<file path="src/rtl/rv_pkg.sv">
// Shared integer-pipeline definitions: datapath width, opcode encodings and
// the rule for which opcodes produce a destination-register result.
package rv_pkg;

    localparam int XLEN = 32;

    localparam logic [6:0] OPC_LUI    = 7'b0110111;
    localparam logic [6:0] OPC_AUIPC  = 7'b0010111;
    localparam logic [6:0] OPC_JAL    = 7'b1101111;
    localparam logic [6:0] OPC_JALR   = 7'b1100111;
    localparam logic [6:0] OPC_LOAD   = 7'b0000011;
    localparam logic [6:0] OPC_OPIMM  = 7'b0010011;
    localparam logic [6:0] OPC_OP     = 7'b0110011;
    localparam logic [6:0] OPC_STORE  = 7'b0100011;
    localparam logic [6:0] OPC_BRANCH = 7'b1100011;
    localparam logic [6:0] OPC_SYSTEM = 7'b1110011;
    localparam logic [6:0] OPC_BUBBLE = 7'b0000000;

    // True only for opcodes whose result is architecturally written to rd.
    function automatic logic opcode_writes_rd(input logic [6:0] opcode);
        logic writes;
        case (opcode)
            OPC_LUI, OPC_AUIPC, OPC_JAL, OPC_JALR,
            OPC_LOAD, OPC_OPIMM, OPC_OP: writes = 1'b1;
            default:                     writes = 1'b0;
        endcase
        return writes;
    endfunction

endpackage

</file>
<file path="src/rtl/regfile_bank.sv">
// Architectural register storage: asynchronously cleared array with one
// synchronous write port and two raw combinational read ports.
module regfile_bank
    import rv_pkg::*;
#(
    parameter int DATA_W = rv_pkg::XLEN,
    parameter int NREGS  = 32
) (
    input  logic              clk,
    input  logic              rst,
    input  logic              we,
    input  logic [4:0]        waddr,
    input  logic [DATA_W-1:0] wdata,
    input  logic [4:0]        raddr1,
    input  logic [4:0]        raddr2,
    output logic [DATA_W-1:0] rdata1,
    output logic [DATA_W-1:0] rdata2
);

    logic [DATA_W-1:0] regs [NREGS];

    // Entry 0 is cleared by reset and never written, so it always reads zero.
    always_ff @(posedge clk or posedge rst) begin
        if (rst) begin
            for (int i = 0; i < NREGS; i++) begin
                regs[i] <= '0;
            end
        end else if (we && waddr != 5'd0) begin
            regs[waddr] <= wdata;
        end
    end

    assign rdata1 = regs[raddr1];
    assign rdata2 = regs[raddr2];

endmodule

</file>
<file path="src/rtl/wb_regfile.sv">
// Writeback stage: qualifies MEM/WB results, commits them to the register
// file, bypasses same-cycle writes to decode and tracks retirement/errors.
module wb_regfile
    import rv_pkg::*;
#(
    parameter int XLEN  = rv_pkg::XLEN,
    parameter int NREGS = 32,
    parameter int CNT_W = 64
) (
    input  logic             clk,
    input  logic             rst,
    input  logic [XLEN-1:0]  wb_data_in,
    input  logic             wb_store_reg_in,
    input  logic [4:0]       wb_rd_in,
    input  logic [6:0]       wb_opcode_in,
    input  logic [4:0]       rs1_addr,
    input  logic [4:0]       rs2_addr,
    output logic [XLEN-1:0]  rs1_data,
    output logic [XLEN-1:0]  rs2_data,
    output logic [CNT_W-1:0] instret,
    output logic             wb_illegal,
    output logic [4:0]       last_rd
);

    logic            opc_writes;
    logic            retire;
    logic            illegal_req;
    logic            we;
    logic [XLEN-1:0] bank_rs1;
    logic [XLEN-1:0] bank_rs2;

    // Reset also masks the bypass so a write pending during reset is never seen.
    assign opc_writes  = opcode_writes_rd(wb_opcode_in);
    assign retire      = (wb_opcode_in != OPC_BUBBLE);
    assign illegal_req = wb_store_reg_in && retire && !opc_writes;
    assign we          = wb_store_reg_in && opc_writes && (wb_rd_in != 5'd0) && !rst;

    regfile_bank #(
        .DATA_W (XLEN),
        .NREGS  (NREGS)
    ) u_bank (
        .clk    (clk),
        .rst    (rst),
        .we     (we),
        .waddr  (wb_rd_in),
        .wdata  (wb_data_in),
        .raddr1 (rs1_addr),
        .raddr2 (rs2_addr),
        .rdata1 (bank_rs1),
        .rdata2 (bank_rs2)
    );

    always_comb begin
        rs1_data = bank_rs1;
        rs2_data = bank_rs2;
        if (rs1_addr == 5'd0) begin
            rs1_data = '0;
        end else if (we && rs1_addr == wb_rd_in) begin
            rs1_data = wb_data_in;
        end
        if (rs2_addr == 5'd0) begin
            rs2_data = '0;
        end else if (we && rs2_addr == wb_rd_in) begin
            rs2_data = wb_data_in;
        end
    end

    // Illegal and x0-destined instructions still retire; only bubbles do not.
    always_ff @(posedge clk or posedge rst) begin
        if (rst) begin
            instret    <= '0;
            wb_illegal <= 1'b0;
            last_rd    <= 5'd0;
        end else begin
            if (retire) begin
                instret <= instret + CNT_W'(1);
            end
            if (illegal_req) begin
                wb_illegal <= 1'b1;
            end
            if (we) begin
                last_rd <= wb_rd_in;
            end
        end
    end

endmodule

</file>
<file path="config.mk">
export PLATFORM = asap7
export DESIGN_NAME = wb_regfile
export DESIGN_NICKNAME = d
export VERILOG_FILES = /design/src/rtl/rv_pkg.sv /design/src/rtl/regfile_bank.sv /design/src/rtl/wb_regfile.sv
export SDC_FILE = /design/constraint.sdc
export NUM_CORES = 2
export LEC_CHECK = 0
export ABC_CLOCK_PERIOD_IN_PS = 3980
export BUFFER_PORTS_ARGS = -buffer_cell BUFx4_ASAP7_75t_R
export CAP_MARGIN = 20
export CORE_MARGIN = 1
export CORE_UTILIZATION = 45
export CORNER = BC
export DETAILED_ROUTE_END_ITERATION = 7
export GPL_ROUTABILITY_DRIVEN = 0
export MAX_ROUTING_LAYER = M5
export PLACE_DENSITY_LB_ADDON = 0.1
export SYNTH_ARGS = -nofsm -noshare
export SYNTH_HDL_FRONTEND = slang
export SYNTH_SLANG_ARGS = --single-unit
</file>
<file path="constraint.sdc">
# times in ps, capacitances in fF
create_clock -name clk -period 3980 [get_ports clk]
set_clock_uncertainty 20 [all_clocks]
set_input_delay 199 -clock clk [delete_from_list [all_inputs] [get_ports clk]]
set_output_delay 199 -clock clk [all_outputs]
set_load 1 [all_outputs]
</file>
<file path="asap7_excerpts/config.mk">
# Excerpt of asap7/config.mk
# The design's config.mk overrides what is set with ?=.
export DONT_USE_CELLS          = *x1p*_ASAP7* *xp*_ASAP7*
export DONT_USE_CELLS          += SDF* ICG*
export PLACE_DENSITY ?= 0.60
export MIN_ROUTING_LAYER       ?= M2
export MIN_CLK_ROUTING_LAYER   ?= M4
export MAX_ROUTING_LAYER       ?= M7
</file>
<file path="asap7_excerpts/tech.lef">
# Excerpt of asap7/lef/asap7_tech_1x_201209.lef
LAYER M1
  TYPE ROUTING ;
  DIRECTION VERTICAL ;
  PITCH 0.036 ;
  WIDTH 0.018 ;
END M1
LAYER M2
  TYPE ROUTING ;
  DIRECTION HORIZONTAL ;
  WIDTH 0.018 ;
  PITCH 0.045 0.036 ;
END M2
LAYER M3
  TYPE ROUTING ;
  DIRECTION VERTICAL ;
  PITCH 0.036 ;
  WIDTH 0.018 ;
END M3
LAYER M4
  TYPE ROUTING ;
  DIRECTION HORIZONTAL ;
  PITCH 0.048 ;
  WIDTH 0.024 ;
END M4
LAYER M5
  TYPE ROUTING ;
  DIRECTION VERTICAL ;
  PITCH 0.048 ;
  WIDTH 0.024 ;
END M5
LAYER M6
  TYPE ROUTING ;
  DIRECTION HORIZONTAL ;
  PITCH 0.064 ;
  WIDTH 0.032 ;
END M6
LAYER M7
  TYPE ROUTING ;
  DIRECTION VERTICAL ;
  PITCH 0.064 ;
  WIDTH 0.032 ;
  TYPE ROUTING ;
  DIRECTION VERTICAL ;
END M7
# Excerpt of asap7/lef/asap7sc7p5t_28_R_1x_220121a.lef
SITE asap7sc7p5t
  CLASS CORE ;
  SIZE 0.054 BY 0.270 ;
END asap7sc7p5t
</file>
<file path="asap7_excerpts/setRC.tcl">
# Excerpt of asap7/setRC.tcl
# Resistance in kohm and capacitance in fF, per um of wire. Final timing uses extracted values instead.
set_layer_rc -layer M2 -resistance 4.62311E-02 -capacitance 1.84542E-01
set_layer_rc -layer M3 -resistance 3.63251E-02 -capacitance 1.53955E-01
set_layer_rc -layer M4 -resistance 2.03083E-02 -capacitance 1.89434E-01
set_layer_rc -layer M5 -resistance 1.93005E-02 -capacitance 1.71593E-01
set_layer_rc -layer M6 -resistance 1.18619E-02 -capacitance 1.76146E-01
set_layer_rc -layer M7 -resistance 1.25311E-02 -capacitance 1.47030E-01
set_wire_rc -signal -resistance 3.23151E-02 -capacitance 1.73323E-01
set_wire_rc -clock -resistance 5.13971E-02 -capacitance 1.44549E-01
</file>
<file path="asap7_excerpts/cells.lib">
/* Excerpt of the cell library that the flow read, with its values unchanged. It holds, for a
   selection of cell families, the type with the most instances after synthesis. Some cells of the
   worst setup path after layout are included. Delay tables are given for some arcs of that path,
   cut to the rows and columns near its slews and loads. Where several tables fit an arc's edges,
   the slowest sets its delay; tables that set no delay on this path are left out. Further tables
   are examples, with their first few index points only. All files have the units and conditions of
   the first. Everything else is left out. */
/* asap7/lib/NLDM/asap7sc7p5t_AO_RVT_FF_nldm_211120.lib.gz */
library (asap7sc7p5t_AO_RVT_FF_nldm_211120) {
  delay_model : table_lookup;
  capacitive_load_unit (1,ff);
  leakage_power_unit : "1pW";
  time_unit : "1ps";
  voltage_unit : "1V";
  nom_temperature : 0;
  nom_voltage : 0.77;
  operating_conditions (PVT_0P77V_0C) {
    process : 1;
    temperature : 0;
    voltage : 0.77;
  }
  lu_table_template (delay_template_7x7_x1) {
    variable_1 : input_net_transition;
    variable_2 : total_output_net_capacitance;
  }
  cell (AO32x1_ASAP7_75t_R) {
    area : 0.11664;
    pin (Y) {
      direction : output;
      function : "(A1 * A2 * A3) + (B1 * B2)";
      timing () {
        related_pin : "A3";
        timing_sense : positive_unate;
        timing_type : combinational;
        when : "(A1 * A2 * B1 * !B2)";
        cell_rise (delay_template_7x7_x1) {
          index_1 ("5, 10, 20");
          index_2 ("1.44, 2.88, 5.76");
          values ( \
            "19.6545, 24.1356, 32.1539", \
            "20.3878, 24.8685, 32.8877", \
            "21.6285, 26.1227, 34.1571" \
          );
        }
      }
    }
    pin (A1) {
      direction : input;
      capacitance : 0.555933;
      rise_capacitance : 0.551033;
      fall_capacitance : 0.555933;
    }
    pin (A2) {
      direction : input;
      capacitance : 0.469737;
      rise_capacitance : 0.469737;
      fall_capacitance : 0.466388;
    }
    pin (A3) {
      direction : input;
      capacitance : 0.517448;
      rise_capacitance : 0.517448;
      fall_capacitance : 0.513832;
    }
    pin (B1) {
      direction : input;
      capacitance : 0.485909;
      rise_capacitance : 0.485159;
      fall_capacitance : 0.485909;
    }
    pin (B2) {
      direction : input;
      capacitance : 0.443089;
      rise_capacitance : 0.443089;
      fall_capacitance : 0.437955;
    }
  }
  cell (AOI211x1_ASAP7_75t_R) {
    area : 0.17496;
    pin (Y) {
      direction : output;
      function : "(!A1 * !B * !C) + (!A2 * !B * !C)";
      timing () {
        related_pin : "B";
        timing_sense : negative_unate;
        timing_type : combinational;
        when : "(!A1 * A2 * !C)";
        cell_rise (delay_template_7x7_x1) {
          index_1 ("10, 20");
          index_2 ("0.72, 1.44");
          values ( \
            "10.4852, 13.2972", \
            "12.3582, 15.5187" \
          );
        }
      }
    }
    pin (A1) {
      direction : input;
      capacitance : 0.91577;
      rise_capacitance : 0.9071;
      fall_capacitance : 0.91577;
    }
    pin (A2) {
      direction : input;
      capacitance : 0.997;
      rise_capacitance : 0.981187;
      fall_capacitance : 0.997;
    }
    pin (B) {
      direction : input;
      capacitance : 0.975073;
      rise_capacitance : 0.958762;
      fall_capacitance : 0.975073;
    }
    pin (C) {
      direction : input;
      capacitance : 1.05968;
      rise_capacitance : 1.05968;
      fall_capacitance : 1.05803;
    }
  }
}
/* asap7/lib/NLDM/asap7sc7p5t_INVBUF_RVT_FF_nldm_220122.lib.gz */
library (asap7sc7p5t_INVBUF_RVT_FF_nldm_211120) {
  lu_table_template (delay_template_7x7_x1) {
    variable_1 : input_net_transition;
    variable_2 : total_output_net_capacitance;
  }
  cell (BUFx12_ASAP7_75t_R) {
    area : 0.23328;
    pin (Y) {
      direction : output;
      function : "A";
      timing () {
        related_pin : "A";
        timing_sense : positive_unate;
        timing_type : combinational;
        cell_fall (delay_template_7x7_x1) {
          index_1 ("5, 10");
          index_2 ("23.04, 46.08, 92.16, 184.32");
          values ( \
            "22.6037, 28.2339, 38.4088, 57.9529", \
            "24.2277, 29.864, 40.0385, 59.5919" \
          );
        }
      }
    }
    pin (A) {
      direction : input;
      capacitance : 1.33622;
      rise_capacitance : 1.33321;
      fall_capacitance : 1.33622;
    }
  }
  cell (BUFx2_ASAP7_75t_R) {
    area : 0.0729;
    leakage_power () {
      value : 86.9786;
    }
    pin (Y) {
      direction : output;
      function : "A";
    }
    pin (A) {
      direction : input;
      capacitance : 0.577042;
      rise_capacitance : 0.577042;
      fall_capacitance : 0.576706;
    }
  }
  cell (BUFx4_ASAP7_75t_R) {
    area : 0.10206;
    pin (Y) {
      direction : output;
      function : "A";
      timing () {
        related_pin : "A";
        timing_sense : positive_unate;
        timing_type : combinational;
        cell_rise (delay_template_7x7_x1) {
          index_1 ("20, 40, 80");
          index_2 ("2.88, 5.76, 11.52");
          values ( \
            "22.6094, 25.2545, 29.7397", \
            "27.7883, 30.476, 35.002", \
            "34.7753, 37.6131, 42.2646" \
          );
        }
      }
    }
    pin (A) {
      direction : input;
      capacitance : 0.581966;
      rise_capacitance : 0.581966;
      fall_capacitance : 0.581489;
    }
  }
  cell (BUFx6f_ASAP7_75t_R) {
    area : 0.1458;
    pin (Y) {
      direction : output;
      function : "A";
      timing () {
        related_pin : "A";
        timing_sense : positive_unate;
        timing_type : combinational;
        cell_fall (delay_template_7x7_x1) {
          index_1 ("80, 160, 320");
          index_2 ("46.08, 92.16, 184.32");
          values ( \
            "46.4456, 64.7215, 101.006", \
            "55.8543, 74.0139, 110.301", \
            "69.7688, 87.9994, 124.265" \
          );
        }
      }
    }
    pin (A) {
      direction : input;
      capacitance : 1.33316;
      rise_capacitance : 1.33316;
      fall_capacitance : 1.32962;
    }
  }
  cell (INVx1_ASAP7_75t_R) {
    area : 0.04374;
    leakage_power () {
      value : 32.6162;
    }
    pin (Y) {
      direction : output;
      function : "!A";
    }
    pin (A) {
      direction : input;
      capacitance : 0.683716;
      rise_capacitance : 0.683678;
      fall_capacitance : 0.683716;
    }
  }
}
/* asap7/lib/NLDM/asap7sc7p5t_OA_RVT_FF_nldm_211120.lib.gz */
library (asap7sc7p5t_OA_RVT_FF_nldm_211120) {
  lu_table_template (delay_template_7x7_x1) {
    variable_1 : input_net_transition;
    variable_2 : total_output_net_capacitance;
  }
  cell (OA211x2_ASAP7_75t_R) {
    area : 0.11664;
    pin (Y) {
      direction : output;
      function : "(A1 * B * C) + (A2 * B * C)";
      timing () {
        related_pin : "B";
        timing_sense : positive_unate;
        timing_type : combinational;
        when : "(A1 * A2 * C)";
        cell_fall (delay_template_7x7_x1) {
          index_1 ("160, 320");
          index_2 ("1.44, 2.88, 5.76");
          values ( \
            "65.2794, 68.6959, 73.9071", \
            "90.0987, 93.9446, 99.7867" \
          );
        }
      }
    }
    pin (A1) {
      direction : input;
      capacitance : 0.541166;
      rise_capacitance : 0.536639;
      fall_capacitance : 0.541166;
    }
    pin (A2) {
      direction : input;
      capacitance : 0.570419;
      rise_capacitance : 0.570067;
      fall_capacitance : 0.570419;
    }
    pin (B) {
      direction : input;
      capacitance : 0.437017;
      rise_capacitance : 0.437017;
      fall_capacitance : 0.430291;
    }
    pin (C) {
      direction : input;
      capacitance : 0.447261;
      rise_capacitance : 0.447261;
      fall_capacitance : 0.439142;
    }
  }
  cell (OA21x2_ASAP7_75t_R) {
    area : 0.10206;
    leakage_power () {
      value : 118.393;
    }
    pin (Y) {
      direction : output;
      function : "(A1 * B) + (A2 * B)";
    }
    pin (A1) {
      direction : input;
      capacitance : 0.618357;
      rise_capacitance : 0.61012;
      fall_capacitance : 0.618357;
    }
    pin (A2) {
      direction : input;
      capacitance : 0.64849;
      rise_capacitance : 0.64849;
      fall_capacitance : 0.648421;
    }
    pin (B) {
      direction : input;
      capacitance : 0.636321;
      rise_capacitance : 0.636321;
      fall_capacitance : 0.629252;
    }
  }
}
/* asap7/lib/NLDM/asap7sc7p5t_SIMPLE_RVT_FF_nldm_211120.lib.gz */
library (asap7sc7p5t_SIMPLE_RVT_FF_nldm_250407) {
  lu_table_template (delay_template_7x7) {
    variable_1 : input_net_transition;
    variable_2 : total_output_net_capacitance;
  }
  cell (NAND2x1_ASAP7_75t_R) {
    area : 0.08748;
    cell_leakage_power : 73.0228;
    leakage_power () {
      value : 73.0228;
    }
    pin (Y) {
      direction : output;
      function : "(!A) + (!B)";
    }
    pin (A) {
      direction : input;
      capacitance : 1.07898;
      rise_capacitance : 1.07898;
      fall_capacitance : 1.04531;
    }
    pin (B) {
      direction : input;
      capacitance : 1.08055;
      rise_capacitance : 1.07894;
      fall_capacitance : 1.08055;
    }
  }
  cell (OR3x1_ASAP7_75t_R) {
    area : 0.08748;
    pin (Y) {
      direction : output;
      function : "(A) + (B) + (C)";
      timing () {
        related_pin : "B";
        timing_sense : positive_unate;
        timing_type : combinational;
        cell_rise (delay_template_7x7) {
          index_1 ("5, 10");
          index_2 ("1.44, 2.88");
          values ( \
            "12.5457, 16.4576", \
            "14.0183, 17.9308" \
          );
        }
      }
    }
    pin (A) {
      direction : input;
      capacitance : 0.653695;
      rise_capacitance : 0.653695;
      fall_capacitance : 0.652467;
    }
    pin (B) {
      direction : input;
      capacitance : 0.613187;
      rise_capacitance : 0.60146;
      fall_capacitance : 0.613187;
    }
    pin (C) {
      direction : input;
      capacitance : 0.646268;
      rise_capacitance : 0.633163;
      fall_capacitance : 0.646268;
    }
  }
}
/* asap7/lib/NLDM/asap7sc7p5t_SEQ_RVT_FF_nldm_220123.lib */
library (asap7sc7p5t_SEQ_RVT_FF_nldm_220123) {
  power_lut_template (passive_power_template_7x1) {
    variable_1 : input_transition_time;
  }
  cell (DFFASRHQNx1_ASAP7_75t_R) {
    area : 0.37908;
    leakage_power () {
      value : 190.671;
    }
    pin (QN) {
      direction : output;
      function : "IQN";
    }
    pin (CLK) {
      direction : input;
      capacitance : 0.503152;
      rise_capacitance : 0.503152;
      fall_capacitance : 0.502958;
      internal_power () {
        when : "(!D * !RESETN * !SETN * !QN)";
        rise_power (passive_power_template_7x1) {
          index_1 ("5, 10, 20");
          values ( \
            "0.3345, 0.32966, 0.324972" \
          );
        }
      }
    }
    pin (D) {
      direction : input;
      capacitance : 0.623429;
      rise_capacitance : 0.623429;
      fall_capacitance : 0.620511;
    }
    pin (RESETN) {
      direction : input;
      capacitance : 0.802909;
      rise_capacitance : 0.802909;
      fall_capacitance : 0.800303;
    }
    pin (SETN) {
      direction : input;
      capacitance : 1.16446;
      rise_capacitance : 1.16211;
      fall_capacitance : 1.16446;
    }
    ff (IQN,IQNN) {
      clear : "!SETN";
      clocked_on : "CLK";
      next_state : "!D";
      preset : "!RESETN";
    }
  }
}
</file>
# == Word level (Yosys, flattened, before mapping) ==
# Index checks and enable logic that the tools add are counted.
# word_totals
input_bits,57
word_cells,82
reg_bits,1094
# classes
muxes,14
reduce_logical,16
add_sub_neg,1
n_eq_ne,9
order_cmp,4
bitwise,3
# op_table
op,n
bitwise mux 1024 bit,1
binary-select mux 32 bit (select 5 bit),2
two-way mux 32 bit,9
demux 32 bit (select 5 bit),1
"adder 64 x 1 -> 64 bit, second input constant",1
">= comparator 6 bit, second input constant",3
NOT 5 -> 6 bit,3
"== test 7 x 5 -> 1 bit, second input constant",2
"== test 7 x 6 -> 1 bit, second input constant",2
"== test 7 bit, second input constant",2
== test 5 bit,2
logical NOT 5 bit,2
logical AND 1 bit,9
"== test 7 x 2 -> 1 bit, second input constant",1
nonzero test 7 bit,1
OR reduction 7 bit,1
"less-than comparator 6 x 1 -> 1 bit, second input constant",1
nonzero test 5 bit,1
logical NOT 1 bit,2
two-way mux 1 bit,1

# == Logic depth before layout (Yosys ltp) ==
# depth
word_depth,9
depth_mapped,10
depth_no_buf,6

# == Cells and area by module ==
# Synthesis repeated with hierarchy kept, for this count alone.
# hier_totals
hier_cells,7478
area_unflattened_um2,1018.748
# by_module_without_submodules
mod,n_inst,seq_area_each_um2,cells_each,area_each_um2
regfile_bank,1,376.047,6855,937.567
wb_regfile,1,26.536,623,81.181

# == Least setup slack after synthesis ==
# No wires, ideal clock.
# synth_path
kind,input to output
from,input rst
to,output rs1_data[19]
stages,8
setup_slack_ps,935.0
arrival_ps,2826.0
required_ps,3761.0
cell_sequence,INVx1 > NAND3x1 > OR4x1 > BUFx2 > OR2x2 > BUFx2 > OA211x2 > AO21x1
# synth_via
elab_chain_len,5
# synth_rtl
element,line_no,source
start: declaration,wb_regfile.sv:11,"input logic rst,"
logical NOT 1 bit (no line),-,
logical AND 1 bit,wb_regfile.sv:36,assign we = wb_store_reg_in && opc_writes && (wb_rd_in != 5'd0) && !rst;
logical AND 1 bit,wb_regfile.sv:58,end else if (we && rs1_addr == wb_rd_in) begin
two-way mux 32 bit,wb_regfile.sv:58,
two-way mux 32 bit,wb_regfile.sv:56,if (rs1_addr == 5'd0) begin
end: declaration,wb_regfile.sv:18,"output logic [XLEN-1:0] rs1_data,"
# Every way passes these cells.

# == Worst setup path after layout ==
# layout_path
from,input rs2_addr[1]
to,output rs2_data[17]
# layout_via
elab_chain_len,6
elab_cells_between_ends,9
cone_classes,1 x eq/ne; 5 x mux; 1 x bitwise; 2 x reduce/logical
# layout_rtl
element,line_no,source
start: declaration,wb_regfile.sv:17,"input logic [4:0] rs2_addr,"
NOT 5 -> 6 bit (implied by the code),regfile_bank.sv:34,assign rdata2 = regs[raddr2];
binary-select mux 32 bit (select 5 bit),regfile_bank.sv:34,
two-way mux 32 bit (implied by the code) (2 in a row),regfile_bank.sv:34,
two-way mux 32 bit,wb_regfile.sv:63,end else if (we && rs2_addr == wb_rd_in) begin
two-way mux 32 bit (*),wb_regfile.sv:61,if (rs2_addr == 5'd0) begin
end: declaration,wb_regfile.sv:19,"output logic [XLEN-1:0] rs2_data,"
# Every way passes the cells marked *; elsewhere a longest branch is shown, timed or not. The select of a mux whose other input is x is not followed.

# == Cells and area after synthesis, for the excerpt's cell types ==
# synth_cells_by_type
cell,n,total_area_um2
NAND2x1,1804,157.814
OA21x2,1238,126.350
DFFASRHQNx1,1062,402.583
OA211x2,762,88.880
BUFx2,672,48.989
INVx1,572,25.019
OR3x1,92,8.048
AO32x1,62,7.232
AOI211x1,13,2.274
BUFx6f,2,0.292
types not in the excerpt (24),1043,108.417
total,7322,975.898

# == Worst setup path after layout, arc by arc ==
# Extracted parasitics: loads include the wires, and delays are computed at the effective capacitance, not at the whole load.
# layout_path_start
kind,input to output
input_arrival_ps,199.0
# layout_arcs
cell,pins,edge_in_out,wire_delay_in_ps,in_slew_ps,load_fF,cell_delay_ps
BUFx12,A to Y,fall to fall,0.1,0.4,46.53,15.8
BUFx6f,A to Y,fall to fall,30.1,100.7,78.43,45.2
BUFx6f,A to Y,fall to fall,8.2,87.4,96.63,37.2
BUFx6f,A to Y,fall to fall,71.6,247.6,102.57,61.7
OA211x2,B to Y,fall to fall,89.7,289.9,1.19,84.8
AOI211x1,B to Y,fall to rise,0.1,17.9,0.75,12.1
OR4x1,D to Y,rise to rise,0.1,32.9,0.73,17.4
OR3x1,B to Y,rise to rise,0.1,9.7,1.95,15.1
AO32x1,A3 to Y,rise to rise,0.6,14.6,2.78,24.8
BUFx4,A to Y,rise to rise,0.9,25.1,2.17,23.2
# layout_capture
arrival_ps,738.2
required_ps,3761.0
setup_slack_ps,3022.8

==> key figures <==
STA
  – Final worst slack: 3023 ps
  – Final setup fails: 0
  – Tcrit/Tclk final: 24.1%
  – Hold Vio Cnt, Final: 0
  – Slew @ Worst Pin: roughly 410 ps
  – Setup repair after global routing missed its margin: false
  – Fin crit period: 957 ps
  – Setup_tns: 0 ps
  – Worst rel slew slack: -28.4%
  – Fin. max-slew vios: 108
  – Fmax: 1040 MHz

Outcome
  – Status: finished with violations
  – Failing checks: slew limit

Clock tree
  – CTS Buffer Depth: 3
  – CTS tree: built
  – Clock slew at reported path FFs: ~16 ps
  – Clock tree root driver cell: BUFx16f
  – Skew-Pair Late Insertion Delay: 84 ps
  – Sink Count: between 1000 and 1500
  – Resized Gates After CTS: 0
  – CTS Buf Count: 59
  – H-tree depth: 2
  – Post-CTS Setup Repair Bufs: 0
  – Post-CTS Hold Buffers: 0

Drt
  – 1st-iter DRT viols: 2330
  – Residual DRC count: 0
  – Detail Route Antenna Nets: 0
  – Via-to-Cell Ratio: 9.00
  – Drt wl/cell: 3.73 µm
  – Total Wirelength: 31700 µm
  – Via count: 76600
  – DRT Pass-1 Iters: 4

Global routing
  – Grt ovf: 0
  – First-pass GRT wire length: 44000 µm
  – Total global routing track utilization: 20.2%
  – Vias in the first global route: 62900
  – Largest net degree at the start of global routing: 128

Layout
  – Nets: 8083
  – Layout cell share with drive strength beyond 1: 33.2%
  – P&R area growth vs syn: 7.11%
  – # diodes: 0
  – Fin area: 1050 µm²

Synth
  – Main flop type after synthesis: DFFASRHQNx1
  – Post-synthesis cell count: 7322
  – Netlist cell types: 34
  – Flops & latches, synth: 1062
  – Synth warn: 1
  – Mean Syn Cell Area: between 0.1 and 0.15 µm²
  – Mapped cell area: 976 µm²
  – Seq/Total Area, Yosys: 41.3%
  – Async SR Flop Fraction: 100%

Floorplanning
  – FP Rows: 172
  – Die area: between 2000 and 2500 µm²
  – Chip Width: between 40 and 50 µm
  – Initial Util: between 40% and 50%
  – DIE HEIGHT: 48.6 µm
  – Top-level I/O count: 191
  – Core Area: between 2000 and 2500 µm²

Worst setup path
  – CP endpoint kind: output port
  – Crit path DAT: 738 ps
  – Required time worst endpoint: 3761 ps
  – Worst setup SP type: primary input
  – Setup CP Type: in2out
  – R2R cell count: 6
  – Critical-path maximum fanout: between 100 and 150

Placement
  – Place WS: 3109 ps
  – Placed inst area: 1010 µm²
  – Hpwl dp: 17900 µm
  – PortBufs: 190

Worst hold path
  – Worst hold path stage count: 2
  – HP Class: reg2reg

Power
  – Final Total Pwr: between 0.9 and 1 mW
  – PwrDens: 874 nW/µm²
  – Pleak: 649 nW
  – VDD IR max: between 0.4 and 0.5 mV

Job
  – Max cap viols: 0
[logic make-up after synthesis]
| group | Yosys count | share of synthesized area (%) |
|---|---|---|
| AO/OA/AOI/OAI | 2506 | 27.8 |
| AND/OR/NAND/NOR | 2400 | 21.9 |
| buffers and inverters | 1282 | 7.94 |
| flip-flops | 1062 | 41.3 |
| XOR/XNOR | 71 | 1.17 |
| other | 1 | 0.00448 |
[synthesized netlist by cell type, types with 13 or more instances]
| library cell | count | area share, % |
|---|---|---|
| AO221x1 | 72 | 1.1 |
| NAND2x1 | 1804 | 16 |
| OA22x2 | 20 | 0.30 |
| OAI21x1 | 29 | 0.35 |
| BUFx3 | 36 | 0.32 |
| OA21x2 | 1238 | 13 |
| AOI211x1 | 13 | 0.23 |
| AND3x1 | 33 | 0.30 |
| AO21x1 | 272 | 2.4 |
| AO32x1 | 62 | 0.74 |
| OR5x1 | 40 | 0.48 |
| DFFASRHQNx1 | 1062 | 41 |
| NOR2x1 | 129 | 1.2 |
| XNOR2x2 | 56 | 0.92 |
| AO22x1 | 23 | 0.31 |
| OR2x2 | 75 | 0.67 |
| OR4x1 | 145 | 1.5 |
| OA211x2 | 762 | 9.1 |
| AND2x2 | 75 | 0.67 |
| BUFx2 | 672 | 5.0 |
| OR3x1 | 92 | 0.82 |
| INVx1 | 572 | 2.6 |
[cell usage in the layout, fill, tap and decap left out, drive strengths merged, types with 2 or more instances in the layout]
master	n
INV	592
XOR2	10
OA211	762
OR2	75
AO33	6
OA22	20
BUF	381
TIEHI	1062
NOR2	129
OA21	1238
AO221	72
OR5	40
NAND2	1804
OAI21	29
DFFASRHQN	1062
AO32	62
OR3	93
AND3	33
AOI211	13
OR4	149
AND2	75
AO222	2
AOI21	3
OA221	4
AO21	272
XNOR2	61
AO22	23
[where the power goes]
| group | leakage [nW] | switching [mW] | total (mW) | internal, mW |
|---|---|---|---|---|
| Clock | 31.8 | 0.155 | 0.382 | 0.227 |
| Combinational | 479 | 0.0879 | 0.159 | 0.0709 |
| Sequential | 138 | 0.0103 | 0.372 | 0.362 |
| Total | 649 | 0.253 | 0.914 | 0.660 |
[final timing paths]
kind,startpoint,slack [ps],end
max in group asynchronous,rst,3473,u_bank.regs[245]
min in group asynchronous,rst,117,instret[41]
worst max-delay path,rs2_addr[1],3023,rs2_data[17]
worst min register to register,u_bank.regs[850],28,u_bank.regs[850]
worst min-delay path,u_bank.regs[850],28,u_bank.regs[850]
worst max register to register,instret[13],3639,instret[43]
[flip-flops by register name, summed over array words and instances (netlist names)]
name	cells
instret	64
last_rd	5
wb_illegal	1
u_bank.regs	992
[metrics by stage]
| stage | hold WS (ps) | utilization, % | instances |
|---|---|---|---|
| 2_1_floorplan | 26.9 | - | 8383 |
| 3_3_place_gp | 27.9 | 46.9 | 8394 |
| 3_5_place_dp | 27.7 | 46.9 | 8394 |
| 4_1_cts | 28.3 | 48.4 | 8504 |
| 5_1_grt | 29.0 | 48.4 | 8506 |
| 6_report | 28.3 | 48.4 | 8506 |
[final cells by class]
type / count / area [µm²]
inverters: 572 / 25.2
well taps: 431 / 12.6
multi-input cells: 4977 / 496
clock inverters: 21 / 2.00
repair buffers: 292 / 30.5
tie cells: 1062 / 46.5
flip-flops and latches: 1062 / 403
fillers: 11300 / 1110
clock buffers: 89 / 30.0
[metal layers]
| layer | global-route usage (%) | wire length (µm) |
|---|---|---|
| M3 | 33.3 | 16100 |
| M4 | 3.65 | 3750 |
| M5 | 1.49 | 475 |
| M2 | 37.1 | 11400 |
| M7 | - | 0 |
| M6 | - | 0 |
[critical path: stages]
cell      delay (ps)
BUFx12            16
BUFx6f            45
BUFx6f            37
BUFx6f            62
OA211x2           85
AOI211x1          12
OR4x1             17
OR3x1             15
AO32x1            25
BUFx4             23
Note: power is estimated with default switching activity, not from simulation.
